**src/rtl/bus_mux_rr.sv**
```systemverilog
// bus_mux_rr: registered N-way source multiplexer with valid/ready handshake.
// A channel is chosen either by an explicit select code or by round-robin
// search after the last granted channel. The winning word is captured into a
// single output register that honours downstream back-pressure.

// Per-channel ready decode: a channel is acknowledged only when it is the
// accepted candidate.
module bus_mux_rr_lane #(
   parameter int SELW = 3,
   parameter int IDX  = 0
) (
   input  logic            accept_i,
   input  logic [SELW-1:0] cand_idx_i,
   output logic            ready_o
);
   localparam logic [SELW-1:0] MY_CODE = SELW'(IDX);

   // Single-hot acknowledge for this channel
   always_comb begin
      ready_o = accept_i && (cand_idx_i == MY_CODE);
   end
endmodule

module bus_mux_rr #(
   parameter int WIDTH = 8,
   parameter int N     = 5,
   parameter int SELW  = 3
) (
   input  logic               clk_i,
   input  logic               rst_i,
   input  logic [N*WIDTH-1:0] in_data_i,
   input  logic [N-1:0]       in_valid_i,
   output logic [N-1:0]       in_ready_o,
   input  logic [SELW-1:0]    sel_i,
   input  logic               mode_i,
   output logic [WIDTH-1:0]   out_data_o,
   output logic               out_valid_o,
   input  logic               out_ready_i,
   output logic [SELW-1:0]    out_grant_o,
   output logic               sel_err_o
);
   // Every select code has a slot here; codes >= N see a permanently idle
   // channel, so the direct-mode lookup never indexes past in_valid_i.
   localparam int              SPAN    = 2**SELW;
   localparam logic [SELW:0]   N_CODE  = (SELW+1)'(N);
   localparam logic [SELW-1:0] PTR_RST = SELW'(N-1);

   logic [WIDTH-1:0] data_q, data_d;
   logic             valid_q, valid_d;
   logic [SELW-1:0]  grant_q, grant_d;
   logic [SELW-1:0]  ptr_q, ptr_d;
   logic             sel_err_q, sel_err_d;

   logic [SPAN-1:0]  vld_ext;
   logic             sel_ok;
   logic             dir_vld;
   logic             rr_found;
   logic [SELW-1:0]  rr_idx;
   int               rr_pos;
   logic             cand_vld;
   logic [SELW-1:0]  cand_idx;
   logic [WIDTH-1:0] cand_data;
   logic             load_ok;
   logic             accept;

   assign vld_ext = SPAN'(in_valid_i);
   assign sel_ok  = ({1'b0, sel_i} < N_CODE);
   assign dir_vld = sel_ok && vld_ext[sel_i];

   // Round-robin search: first valid channel strictly after ptr, wrapping
   always_comb begin
      rr_found = 1'b0;
      rr_idx   = '0;
      rr_pos   = 0;
      for (int k = 1; k <= N; k++) begin
         rr_pos = int'(ptr_q) + k;
         if (rr_pos >= N) rr_pos = rr_pos - N;
         if (!rr_found && in_valid_i[rr_pos]) begin
            rr_found = 1'b1;
            rr_idx   = SELW'(rr_pos);
         end
      end
   end

   // Candidate choice and accept decision; reset blocks any handshake
   always_comb begin
      cand_idx = mode_i ? rr_idx : sel_i;
      cand_vld = mode_i ? rr_found : dir_vld;
      load_ok  = !valid_q || out_ready_i;
      accept   = load_ok && cand_vld && !rst_i;
   end

   // Data mux is only needed on the register input, never toward in_ready
   always_comb begin
      cand_data = '0;
      for (int i = 0; i < N; i++) begin
         if (cand_idx == SELW'(i)) cand_data = in_data_i[i*WIDTH +: WIDTH];
      end
   end

   genvar g;
   generate
      for (g = 0; g < N; g++) begin : g_lane
         bus_mux_rr_lane #(.SELW(SELW), .IDX(g)) u_lane (
            .accept_i   (accept),
            .cand_idx_i (cand_idx),
            .ready_o    (in_ready_o[g])
         );
      end
   endgenerate

   // Next-state: load on accept, drain when consumed without refill, else hold
   always_comb begin
      data_d    = data_q;
      valid_d   = valid_q;
      grant_d   = grant_q;
      ptr_d     = ptr_q;
      sel_err_d = !mode_i && !sel_ok && load_ok;
      if (accept) begin
         data_d  = cand_data;
         grant_d = cand_idx;
         valid_d = 1'b1;
         ptr_d   = cand_idx;
      end else if (out_ready_i) begin
         valid_d = 1'b0;
      end
   end

   // State registers; ptr resets to N-1 so the first search begins at 0
   always_ff @(posedge clk_i) begin
      if (rst_i) begin
         data_q    <= '0;
         valid_q   <= 1'b0;
         grant_q   <= '0;
         ptr_q     <= PTR_RST;
         sel_err_q <= 1'b0;
      end else begin
         data_q    <= data_d;
         valid_q   <= valid_d;
         grant_q   <= grant_d;
         ptr_q     <= ptr_d;
         sel_err_q <= sel_err_d;
      end
   end

   assign out_data_o  = data_q;
   assign out_valid_o = valid_q;
   assign out_grant_o = grant_q;
   assign sel_err_o   = sel_err_q;
endmodule

```
**config.mk**
```make
export PLATFORM = asap7
export DESIGN_NAME = bus_mux_rr
export DESIGN_NICKNAME = d
export VERILOG_FILES = /design/src/rtl/bus_mux_rr.sv
export SDC_FILE = /design/constraint.sdc
export NUM_CORES = 1
export LEC_CHECK = 0
export BUFFER_PORTS_ARGS = -buffer_cell BUFx2_ASAP7_75t_R
export CAP_MARGIN = 20
export CORE_MARGIN = 3
export CORE_UTILIZATION = 55
export CORNER = BC
export CTS_BUF_LIST = BUFx4_ASAP7_75t_R BUFx8_ASAP7_75t_R
export DETAILED_ROUTE_END_ITERATION = 10
export HOLD_SLACK_MARGIN = 15.0
export PLACE_DENSITY_LB_ADDON = 0.05
export RECOVER_POWER = 100
export SKIP_LAST_GASP = 1
export SLEW_MARGIN = 25
export SYNTH_ARGS = -nofsm -noshare
export SYNTH_HDL_FRONTEND = slang
export SYNTH_SLANG_ARGS = --single-unit
```
**constraint.sdc**
```tcl
# times in ps, capacitances in fF
create_clock -name clk_i -period 420 [get_ports clk_i]
set_clock_uncertainty 20 [all_clocks]
set_input_delay 21 -clock clk_i [delete_from_list [all_inputs] [get_ports clk_i]]
set_output_delay 21 -clock clk_i [all_outputs]
set_load 2 [all_outputs]
```
==> results of run 1 <==
-- critical path, cell delays in order (launching register included) --
cell	delay [ps]
DFFHQNx2	63
INVx1	29
NAND2x1	20
OA211x2	36
OA21x2	26
OR3x4	35
OR3x1	20
AO32x1	39
AND2x2	29
AND3x1	13
BUFx2	16
-- worst max-delay path by stage --
stage,from,cells past startpoint,endpoint,slack (ps)
2_1_floorplan,ptr_q[2]$_SDFFE_PP1P_,12,in_ready_o[0],80
3_3_place_gp,ptr_q[2]$_SDFFE_PP1P_,11,in_ready_o[0],46
3_5_place_dp,ptr_q[2]$_SDFFE_PP1P_,10,in_ready_o[0],45
4_1_cts,ptr_q[2]$_SDFFE_PP1P_,10,in_ready_o[0],2
5_1_grt,ptr_q[2]$_SDFFE_PP1P_,11,in_ready_o[2],3
6_report,ptr_q[2]$_SDFFE_PP1P_,10,in_ready_o[0],12
-- registers in the layout (all words and copies together), names as in the netlist --
signal / cells
out_data_o: 8
ptr_q: 1
out_grant_o: 3
sel_err_o: 1
out_valid_o: 1
-- timing repair --
item                                    4_1_cts  5_1_grt
gates resized for setup                       0        3
endpoints found under the setup margin        0        4
hold buffers                                 35        0
hold endpoints to repair                     13        0
setup buffers                                 0        0
-- through the flow --
stage	setup slack [ps]	power [uW]	area, um^2
after global routing	3.170	340.8	41.71
after detailed placement	44.50	285.2	38.81
final	12.11	328.8	41.71
after floorplan	79.89	264.5	34.63
after global placement	46.48	284.3	38.81
after CTS	1.771	328.4	41.67
-- cells in the mapped netlist, drive strengths merged --
| cell | number | area (um^2) |
|---|---|---|
| XOR2 | 1 | 0.1604 |
| NAND2 | 13 | 1.196 |
| OA21 | 40 | 4.082 |
| NAND3 | 1 | 0.1604 |
| DFFHQN | 14 | 4.082 |
| XNOR2 | 3 | 0.4957 |
| OR3 | 12 | 1.298 |
| AO21 | 11 | 0.9623 |
| AND3 | 40 | 3.616 |
| NOR2 | 8 | 0.6998 |
| OA31 | 9 | 1.968 |
| OAI21 | 8 | 0.9331 |
| OR4 | 2 | 0.2041 |
| AOI211 | 1 | 0.1750 |
| AOI21 | 1 | 0.1166 |
| AO222 | 8 | 1.400 |
| AND5 | 2 | 0.4082 |
| AOI221 | 1 | 0.2041 |
| AO22 | 3 | 0.3937 |
| BUF | 28 | 3.178 |
| AND2 | 16 | 1.400 |
| AO31 | 2 | 0.4666 |
| OAI22 | 1 | 0.1458 |
| AO32 | 2 | 0.2333 |
| AO221 | 7 | 1.021 |
| AO211 | 2 | 0.4666 |
| AND4 | 4 | 0.4374 |
| OA33 | 1 | 0.1458 |
| OR2 | 14 | 1.312 |
| OA211 | 11 | 1.283 |
| INV | 26 | 1.225 |
| AOI22 | 1 | 0.1458 |
| NOR3 | 3 | 0.6124 |
-- power by group --
| group | switching [uW] | internal [uW] |
|---|---|---|
| Clock | 16.6 | 17.2 |
| Combinational | 112 | 119 |
| Sequential | 5.91 | 58.4 |
-- logic make-up (layout without fill, tap and decap cells) --
group / count (synthesis) / after routing / synth area share (%)
flops: 14 / 14 / 11.79
xor+xnor: 4 / 4 / 1.895
compound gates: 109 / 109 / 40.84
buf+inv: 54 / 141 / 12.72
simple gates: 115 / 115 / 32.76
-- layout make-up --
| class | instances | area [um^2] | area share, % |
|---|---|---|---|
| inverters | 26 | 1.225 | 2.936 |
| multi-input cells | 228 | 26.14 | 62.67 |
| clock buffers | 3 | 0.3062 | 0.7340 |
| flip-flops and latches | 14 | 4.126 | 9.892 |
| repair buffers | 112 | 8.281 | 19.85 |
| well taps | 56 | 1.633 | 3.915 |
-- routing by layer --
layer | up-vias | global-route usage, % | wire length [um]
M4 | 71 | 1.909 | 115
M7 | - | 0 | 0
M5 | 0 | 3.508 | 91
M1 | 1265 | - | -
M6 | 0 | 0 | 0
M3 | 223 | 10.41 | 429
M2 | 1730 | 13.52 | 364
==> summary.txt, run 1 <==
Run
  – Max Cap Violations: 0

Timing
  – Setup repair after global routing missed its margin: false
  – Slew of the pin with the lowest slew margin: about 83 ps
  – Top achievable clock speed: ~2500 MHz
  – Max-slew violation count: 0
  – Final total negative setup slack: 0 ps
  – Final min period: between 400 and 500 ps
  – Final Hold Vio Count: 0
  – Number of setup violations in the final report: 0
  – Worst hold margin: approximately 15 ps
  – Final worst path period share: a little over nine tenths
  – Relative max-transition margin: about three quarters

Layout
  – Commonest cells after routing, fill and taps aside: 104 x BUFx2, 40 x OA21x2, 39 x AND3x1, 24 x INVx1, 16 x AND2x2
  – Final Net Count: 437
  – Proportion of layout cells with a drive suffix above 1: ~62%
  – Antenna fix cells: 0
  – Most common cell after layout, fill and taps aside: BUFx2
  – Synthesis-to-layout area growth: 20.46%
  – Final core occ: around 70%
  – Fin cells: between 400 and 500
  – Count of filler cells inserted in the layout: 379

Yosys
  – Syn Area/Cell: 0.1170 um^2
  – Combined area of all synthesized cells: ~35 um^2
  – Synth warnings: 1
  – Number of distinct library cell variants in the gate-level netlist after synthesis: 48
  – Count of mapped cells out of synthesis: roughly 300
  – Flip-flop and latch count after synthesis: 14
  – Fraction of the yosys area taken by sequential cells: a little under an eighth
  – Synthesized netlist net count: around 350

Worst setup path
  – Max Fanout on Critical Path: 12
  – CP Launch Type: flip-flop
  – Type of the worst setup path: reg -> out
  – Sort of element at the end of the critical path: output port
  – Worst-case reg-to-reg path depth: 13
  – Internal reg-to-reg setup slack: between 30 and 40 ps
  – Launch instance of the worst register-to-register path: ptr_q[2]$_SDFFE_PP1P_
  – Arrival time at the worst endpoint: approximately 370 ps
  – Capture point of the worst reg-to-reg path: out_data_o[0]$_SDFFE_PP0P_
  – Worst Path Required: approximately 380 ps

Clocking
  – Clock H-tree levels: 1
  – Clk Tree Root Cell: BUFx4
  – CTS sink cnt: 14
  – Maximum clock insertion buffer count: 2
  – Clock transition at the registers of the reported paths: ~14 ps
  – Clock network latency to the later pin of the worst-skew pair: between 30 and 40 ps
  – TritonCTS clock tree: done
  – Number of buffers created by CTS: 3

GRT
  – GRT overflow: 0
  – Combined global-route utilization of all metal layers: between 5 and 6%
  – Pin count of the biggest net entering global routing: 19
  – Vias in the first global route: around 3000
  – First-pass GRT wire length: about 1500 um

Worst hold path
  – Critical hold path startpoint: in_data_i[25]
  – Instance count along the most critical hold path: 5
  – Path type of the worst min-delay path: in -> reg
  – Endpoint of the worst hold-timing path: out_data_o[1]$_SDFFE_PP0P_

Detailed routing
  – DRC marker count from the first detailed-route iteration: between 100 and 150
  – Post-route DRC violation count: 0
  – Vias post-DR: around 3300
  – Post-route antenna net violation count: 0
  – Routed via count divided by cell count: between 7 and 8
  – Detail-routed net length per standard cell: about 2.3 um
  – Number of detailed-route iterations in the first pass: 4
  – Total Wirelength: ~1000 um

Die
  – Core ar.: around 60 um^2
  – Die W: 13.93 um
  – Vert. Die Dim: approximately 14 um
  – Die ar.: around 190 um^2
  – Initial core utilization: between 50% and 60%
  – Cell row count: 28
  – Boundary pin count: 70

Power
  – Pwr dens: 7881 nW/um^2
  – Maximum VDD drop: approximately 0.0016 V
  – Leak: approximately 0.027 uW

Place
  – Placed cell count: between 400 and 500
  – Placer Congestion: ~0.56
  – DP HPWL: roughly 790 um
  – Number of port buffers: 69

Run status
  – Result of the run: completed
(Power assumes the default switching activity.)
==> run 2, diff against run 1 <==
Settings changed: CELL_PAD_IN_SITES_DETAIL_PLACEMENT set to 2, CELL_PAD_IN_SITES_GLOBAL_PLACEMENT set to 2, CORE_UTILIZATION 55 to 34.
==> run 2 against run 1 <==
First-iteration DRC count decreased by 50%; non-clock buffer count increased by 8; fmax decreased by 0.90%; critical path type unchanged; die area increased by 33%; cell area increased by 3.5%.
==> summary.txt, run 2 (synthesis results as in run 1) <==
Layout
  – Synthesis-to-layout area growth: 24.72%
  – Antenna fix cells: 0
  – Commonest cells after routing, fill and taps aside: 110 x BUFx2, 40 x OA21x2, 39 x AND3x1, 24 x INVx1, 16 x AND2x2
  – Proportion of layout cells with a drive suffix above 1: between 60% and 70%
  – Total non-filler cell area in the finished layout: ~43 um^2
  – Most common cell after layout, fill and taps aside: BUFx2
  – Flip-flop count of the largest register after layout: 8
  – Fin cells: 464
  – Final Net Count: approximately 450

Worst hold path
  – Path type of the worst min-delay path: in -> reg

Timing
  – Number of setup violations in the final report: 0
  – Slew of the pin with the lowest slew margin: ~69 ps
  – Final worst path period share: a little over nine tenths
  – Final min period: slightly above 400 ps
  – Max-slew violation count: 0
  – Final total negative setup slack: 0 ps
  – Final Hold Vio Count: 0
  – Relative max-transition margin: 78.30%
  – Top achievable clock speed: about 2400 MHz

Clocking
  – CTS sink cnt: 14
  – Clock network latency to the later pin of the worst-skew pair: around 37 ps
  – Clk Tree Root Cell: BUFx4
  – Clock H-tree levels: 1
  – Maximum clock insertion buffer count: 2
  – Clock transition at the registers of the reported paths: approximately 15 ps
  – TritonCTS clock tree: done
  – Number of buffers created by CTS: 3

Power
  – Leak: ~0.028 uW
  – Pwr dens: roughly 8100 nW/um^2
  – Sequential fraction of design power: between 10% and 20%
  – Proportion of total power due to net switching: 40.06%
  – Reported net switching power: 139.4 uW
  – Maximum VDD drop: ~0.0022 V
  – Fraction of power consumed by the clock network: a little over an eighth
  – Logic pwr share: 68.8%
  – Design internal power: between 200 and 250 uW
  – Total chip power: around 350 uW

Die
  – Boundary pin count: 70
  – Cell row count: 36
  – Die ar.: 258.9 um^2
  – Die W: 16.09 um
  – Initial core utilization: between 30 and 40%
  – Vert. Die Dim: between 15 and 20 um
  – Core ar.: 97.63 um^2

Place
  – Placed cell areas: a little under 40 um^2
  – Placed cell count: approximately 420
  – Placer Congestion: 0.5323
  – Number of port buffers: 69
  – DP HPWL: a little over 900 um

Detailed routing
  – M2 Routed Length: around 480 um
  – Detailed-routed wire length on M3: 519 um
  – Post-route DRC violation count: 0
  – Routed via count divided by cell count: 6.938
  – DRC marker count from the first detailed-route iteration: between 60 and 70
  – Vias post-DR: between 3000 and 4000
  – Post-route antenna net violation count: 0
  – Total length of routed M4 wires: 81 um
  – Number of detailed-route iterations in the first pass: 4
  – Detail-routed net length per standard cell: about 2.5 um
  – Total Wirelength: around 1200 um

Worst setup path
  – Sort of element at the end of the critical path: output port
  – Critical Path Max Stage Delay: 54 ps
  – Cell chain of the critical path: BUFx4f, OR2x2, OR3x1, OA211x2, OA21x2, NOR3x2, AO211x2, OA21x2, AND3x1, AND2x2, BUFx2
  – Worst Path Required: approximately 380 ps
  – Type of the worst setup path: reg -> out
  – Max Fanout on Critical Path: 19
  – Slowest cell on the critical path: DFFHQNx2
  – Most frequent cell on the critical path: OA21x2
  – CP Launch Type: flip-flop
  – Arrival time at the worst endpoint: around 370 ps

GRT
  – First-pass GRT wire length: around 1700 um
  – Pin count of the biggest net entering global routing: 20
  – Vias in the first global route: roughly 3200
  – GRT overflow: 0
  – Combined global-route utilization of all metal layers: approximately 5.2%

Run status
  – Result of the run: completed

Run
  – Max Cap Violations: 0
==> run 2: cell types whose count changed in the layout (fill, tap and decap cells not counted), sizes merged <==
cell / change
BUF: +9
==> run 2: final timing paths <==
check	from	end	slack [ps]	cells past startpoint
max	ptr_q[2]$_SDFFE_PP1P_	in_ready_o[2]	8	11
min	in_data_i[6]	out_data_o[6]$_SDFFE_PP0P_	16	5
max reg2reg	ptr_q[2]$_SDFFE_PP1P_	out_data_o[0]$_SDFFE_PP0P_	29	13
min reg2reg	out_valid_o$_SDFFE_PP0P_	out_valid_o$_SDFFE_PP0P_	37	2
==> run 2: cell type report <==
cell class	count	area, um^2
sequential	14	4.126
tap	72	2.100
timing repair buffer	120	9.098
inverter	26	1.225
multi-input combinational	228	26.16
clock buffer	4	0.4811
fill	715	54.44
==> run 2: repair_timing <==
item	4_1_cts	5_1_grt
endpoints found under the setup margin	4	4
resized for setup	2	3
setup buffers	0	4
pin swaps	0	2
hold endpoints to repair	13	0
hold buffers	40	0
==> run 2: per-layer routing <==
metal / track usage, % / vias up
M7: 0 / -
M6: 0 / 0
M5: 2.715 / 4
M4: 1.509 / 45
M3: 9.670 / 150
M2: 11.35 / 1737
M1: - / 1283
==> run 2: metrics by stage <==
step           worst slack (ps)  hold WS (ps)  utilization (%)
2_1_floorplan             79.89        -2.679                -
3_3_place_gp              36.92         14.81            40.26
3_5_place_dp              36.61         14.46            40.26
4_1_cts                   1.846         15.35            43.77
5_1_grt                 -0.3159         16.96            44.24
6_report                  8.391         16.37            44.24
==> run 2: worst max-delay path: cells and delay by family, from the launching register on <==
| family | cells | cell delay, ps |
|---|---|---|
| AO/OA/AOI/OAI | 4 | 123 |
| AND/OR/NAND/NOR | 5 | 104 |
| buffers and inverters | 2 | 42 |
| flip-flops | 1 | 54 |
==> run 2: power groups by stage <==
| stage | clock (uW) | sequential, uW | combinational, uW |
|---|---|---|---|
| floorplan | 0 | 62.0 | 202 |
| global placement | 0 | 64.0 | 225 |
| detailed placement | 0 | 64.1 | 226 |
| CTS | 46.0 | 62.7 | 238 |
| global route | 47.5 | 63.2 | 251 |
| finish | 45.9 | 62.8 | 239 |
==> run 3, diff against run 2 <==
--- a/config.mk
+++ b/config.mk
@@ -6,4 +6,5 @@
 export NUM_CORES = 1
 export LEC_CHECK = 0
+export ABC_AREA = 1
 export BUFFER_PORTS_ARGS = -buffer_cell BUFx2_ASAP7_75t_R
 export CAP_MARGIN = 20
@@ -11,5 +12,5 @@
 export CELL_PAD_IN_SITES_GLOBAL_PLACEMENT = 2
 export CORE_MARGIN = 3
-export CORE_UTILIZATION = 34
+export CORE_UTILIZATION = 32
 export CORNER = BC
 export CTS_BUF_LIST = BUFx4_ASAP7_75t_R BUFx8_ASAP7_75t_R
==> constraint.sdc (replaced) <==
# times in ps, capacitances in fF
create_clock -name clk_i -period 420 [get_ports clk_i]
set_clock_uncertainty 20 [all_clocks]
set_input_delay 63 -clock clk_i [delete_from_list [all_inputs] [get_ports clk_i]]
set_output_delay 63 -clock clk_i [all_outputs]
set_load 2 [all_outputs]
==> run 3 against run 2 <==
The flow now finishes with violations (setup timing); critical path depth up 3; via count down 14%; first-iteration DRC count down 59%; sequential share of layout area up 0.26 points; fmax down 2.3%; critical path type unchanged; largest cell class unchanged.
==> summary.txt, run 3 <==
Run status
  – Result of the run: finished, violations left
  – Failing checks: setup timing

Worst setup path
  – Sort of element at the end of the critical path: output port
  – Max Fanout on Critical Path: 4
  – Worst Path Required: 337 ps
  – CP Launch Type: flip-flop
  – Internal reg-to-reg setup slack: 49 ps
  – Arrival time at the worst endpoint: ~340 ps
  – Type of the worst setup path: reg -> out

Layout
  – Most common cell after layout, fill and taps aside: BUFx2
  – Synthesis-to-layout area growth: 33.58%
  – Count of filler cells inserted in the layout: 674
  – Antenna fix cells: 0
  – Flip-flop count of the largest register after layout: 8
  – Total non-filler cell area in the finished layout: about 42 um^2
  – Commonest cells after routing, fill and taps aside: 67 x BUFx2, 55 x INVx1, 38 x BUFx3, 37 x NOR2x1, 25 x AOI21x1
  – Proportion of layout cells with a drive suffix above 1: between 40 and 50%
  – Final core occ: roughly 45%
  – Final Net Count: 449

Detailed routing
  – Routed via count divided by cell count: 5.972
  – Total Wirelength: approximately 1100 um
  – Post-route DRC violation count: 0
  – Post-route antenna net violation count: 0
  – DRC marker count from the first detailed-route iteration: 26
  – Vias post-DR: ~2800
  – Detail-routed net length per standard cell: 2.294 um
  – Number of detailed-route iterations in the first pass: 2

Power
  – Fraction of power consumed by the clock network: between 10% and 20%
  – Reported net switching power: 179.2 uW
  – Design internal power: 198.7 uW
  – Pwr dens: approximately 9000 nW/um^2
  – Proportion of total power due to net switching: between 40 and 50%
  – Sequential fraction of design power: between 10% and 20%
  – Maximum VDD drop: between 0.0015 and 0.002 V
  – Leak: ~0.026 uW
  – Logic pwr share: between 70 and 80%

Timing
  – Setup repair after global routing missed its margin: true
  – Final worst path period share: 100.3%
  – Relative max-transition margin: between 80% and 90%
  – Number of setup violations in the final report: 2
  – Top achievable clock speed: approximately 2400 MHz
  – Slew of the pin with the lowest slew margin: around 60 ps
  – Max-slew violation count: 0
  – Final WS setup: -1.234 ps
  – Final Hold Vio Count: 0
  – Final min period: around 420 ps
  – Worst hold margin: 19.46 ps

Yosys
  – Syn Area/Cell: 0.1063 um^2
  – Synth Flop Type: DFFHQNx1
  – Number of distinct library cell variants in the gate-level netlist after synthesis: 32
  – Synth warnings: 1
  – Synth async-reset ratio: 0%
  – Top cells by area, synth: DFFHQNx1 13%, NOR2x1 10%, AOI21x1 9.3%, OAI21x1 8.9%, INVx1 7.6%
  – Flip-flop and latch count after synthesis: 14
  – Dominant cell type by area after synthesis: DFFHQNx1
  – Most numerous cell types in the synthesized netlist: 55 x INVx1, 37 x NOR2x1, 25 x AOI21x1, 24 x OAI21x1, 21 x AO21x1
  – Fraction of the yosys area taken by sequential cells: between 10% and 20%
  – Library cell with the highest instance count after synthesis: INVx1
  – Synthesized netlist net count: around 350
  – Count of mapped cells out of synthesis: 296
  – Synth top area share: about an eighth
  – Combined area of all synthesized cells: approximately 31 um^2

Die
  – Cell row count: 35
  – Initial core utilization: around 34%
  – Die W: around 16 um
  – Core ar.: 93.38 um^2
  – Boundary pin count: 70
  – Die ar.: approximately 250 um^2
  – Vert. Die Dim: between 15 and 20 um

GRT
  – First-pass GRT wire length: around 1500 um
  – Vias in the first global route: between 2000 and 3000
  – Pin count of the biggest net entering global routing: 13
  – Combined global-route utilization of all metal layers: around 4.9%
  – GRT overflow: 0

Place
  – Placed cell areas: around 38 um^2
  – Number of port buffers: 69
  – Placer Congestion: 0.5828
  – DP HPWL: 872.2 um

Clocking
  – Clock network latency to the later pin of the worst-skew pair: about 37 ps
  – Clk Tree Root Cell: BUFx4
  – Maximum clock insertion buffer count: 2
  – Number of buffers created by CTS: 3
  – CTS sink cnt: 14
  – Clock H-tree levels: 1
  – Clock transition at the registers of the reported paths: between 10 and 15 ps
  – TritonCTS clock tree: done

Run
  – Max Cap Violations: 0

Worst hold path
  – Path type of the worst min-delay path: in -> reg
## run 3: cell types whose count changed after synthesis, moves of 9 or more
| cell | previous run | this run |
|---|---|---|
| OA211x2 | 11 | 0 |
| OAI21x1 | 8 | 24 |
| OR2x2 | 11 | 1 |
| NAND2x2 | 1 | 10 |
| NOR3x1 | 2 | 12 |
| INVx1 | 24 | 55 |
| NOR2x1 | 8 | 37 |
| AO21x1 | 11 | 21 |
| AOI21x1 | 1 | 25 |
| AND3x1 | 39 | 8 |
| OA31x2 | 9 | 0 |
| OA21x2 | 40 | 10 |
## run 3: final timing paths
check                                    from                    endpoint  cells past startpoint
setup / recovery  out_grant_o[0]$_SDFFE_PP0P_               in_ready_o[3]                     14
hold / removal                  in_data_i[21]  out_data_o[5]$_SDFFE_PP0P_                      3
setup reg to reg  out_grant_o[0]$_SDFFE_PP0P_  out_data_o[4]$_SDFFE_PP0P_                     18
hold reg to reg    out_data_o[6]$_SDFFE_PP0P_  out_data_o[6]$_SDFFE_PP0P_                      2
## run 3: power by group through the flow
stage          clock network [uW]  registers (uW)  logic [uW]
2_1_floorplan                   0            64.3         187
3_3_place_gp                    0            66.2         230
3_5_place_dp                    0            66.3         231
4_1_cts                      47.0            63.4         256
5_1_grt                      48.9            63.8         281
6_report                     46.2            63.4         268
## run 3: layout make-up
class | instances | area [um^2] | share of cell area (%)
inverter | 66 | 3.237 | 7.698
sequential | 14 | 4.126 | 9.813
multi-input combinational | 200 | 22.93 | 54.54
clock buffer | 4 | 0.4811 | 1.144
timing repair buffer | 112 | 9.229 | 21.95
tap | 70 | 2.041 | 4.854
## run 3: routing by layer
metal	global-route usage (%)	up-vias	wire length [um]
M1	-	1132	-
M2	9.966	1484	417
M3	8.825	128	454
M4	2.581	39	110
M5	2.590	0	86
M6	0	0	0
M7	0	-	0
## run 3: critical path, cell delays in order, from the launching register on
cell and delay (ps):
DFFHQNx2 55, BUFx3 21, XNOR2x1 18, AOI21x1 17, NOR2x1 12, OAI21x1 12
OAI21x1 16, BUFx6f 18, NAND3x2 12, NOR2x2 16, NAND3x1 19, AOI21x1 29
NAND3x2 24, NOR2x1 10, BUFx3 16
## run 3: timing repair
action / CTS / global route
cloned: 0 / 0
setup buffers: 18 / 13
pin swaps: 16 / 12
endpoints found under the setup margin: 5 / 5
hold buffers: 0 / 0
gates resized for setup: 6 / 1
## run 3: logic make-up (layout without fill, tap and decap cells)
kind of cell / Yosys count / in the layout / share of synthesized area (%)
AOI/OAI and AO/OA: 82 / 82 / 28.16
xor gates and xnor gates: 3 / 3 / 1.621
buffers and inverters: 82 / 182 / 14.64
DFF: 14 / 14 / 12.97
and+or+nand+nor: 115 / 115 / 42.61
## run 3: metrics by stage
step / power [uW] / setup TNS [ps] / std cells / setup WS, ps
after floorplan: 251.8 / 0 / 296 / 5.513
after global placement: 295.8 / 0 / 431 / 9.832
after detailed placement: 297.0 / 0 / 431 / 7.514
after CTS: 366.3 / -0.6496 / 453 / -0.5445
after global routing: 393.2 / -52.15 / 466 / -14.82
final: 377.9 / -1.689 / 466 / -1.234
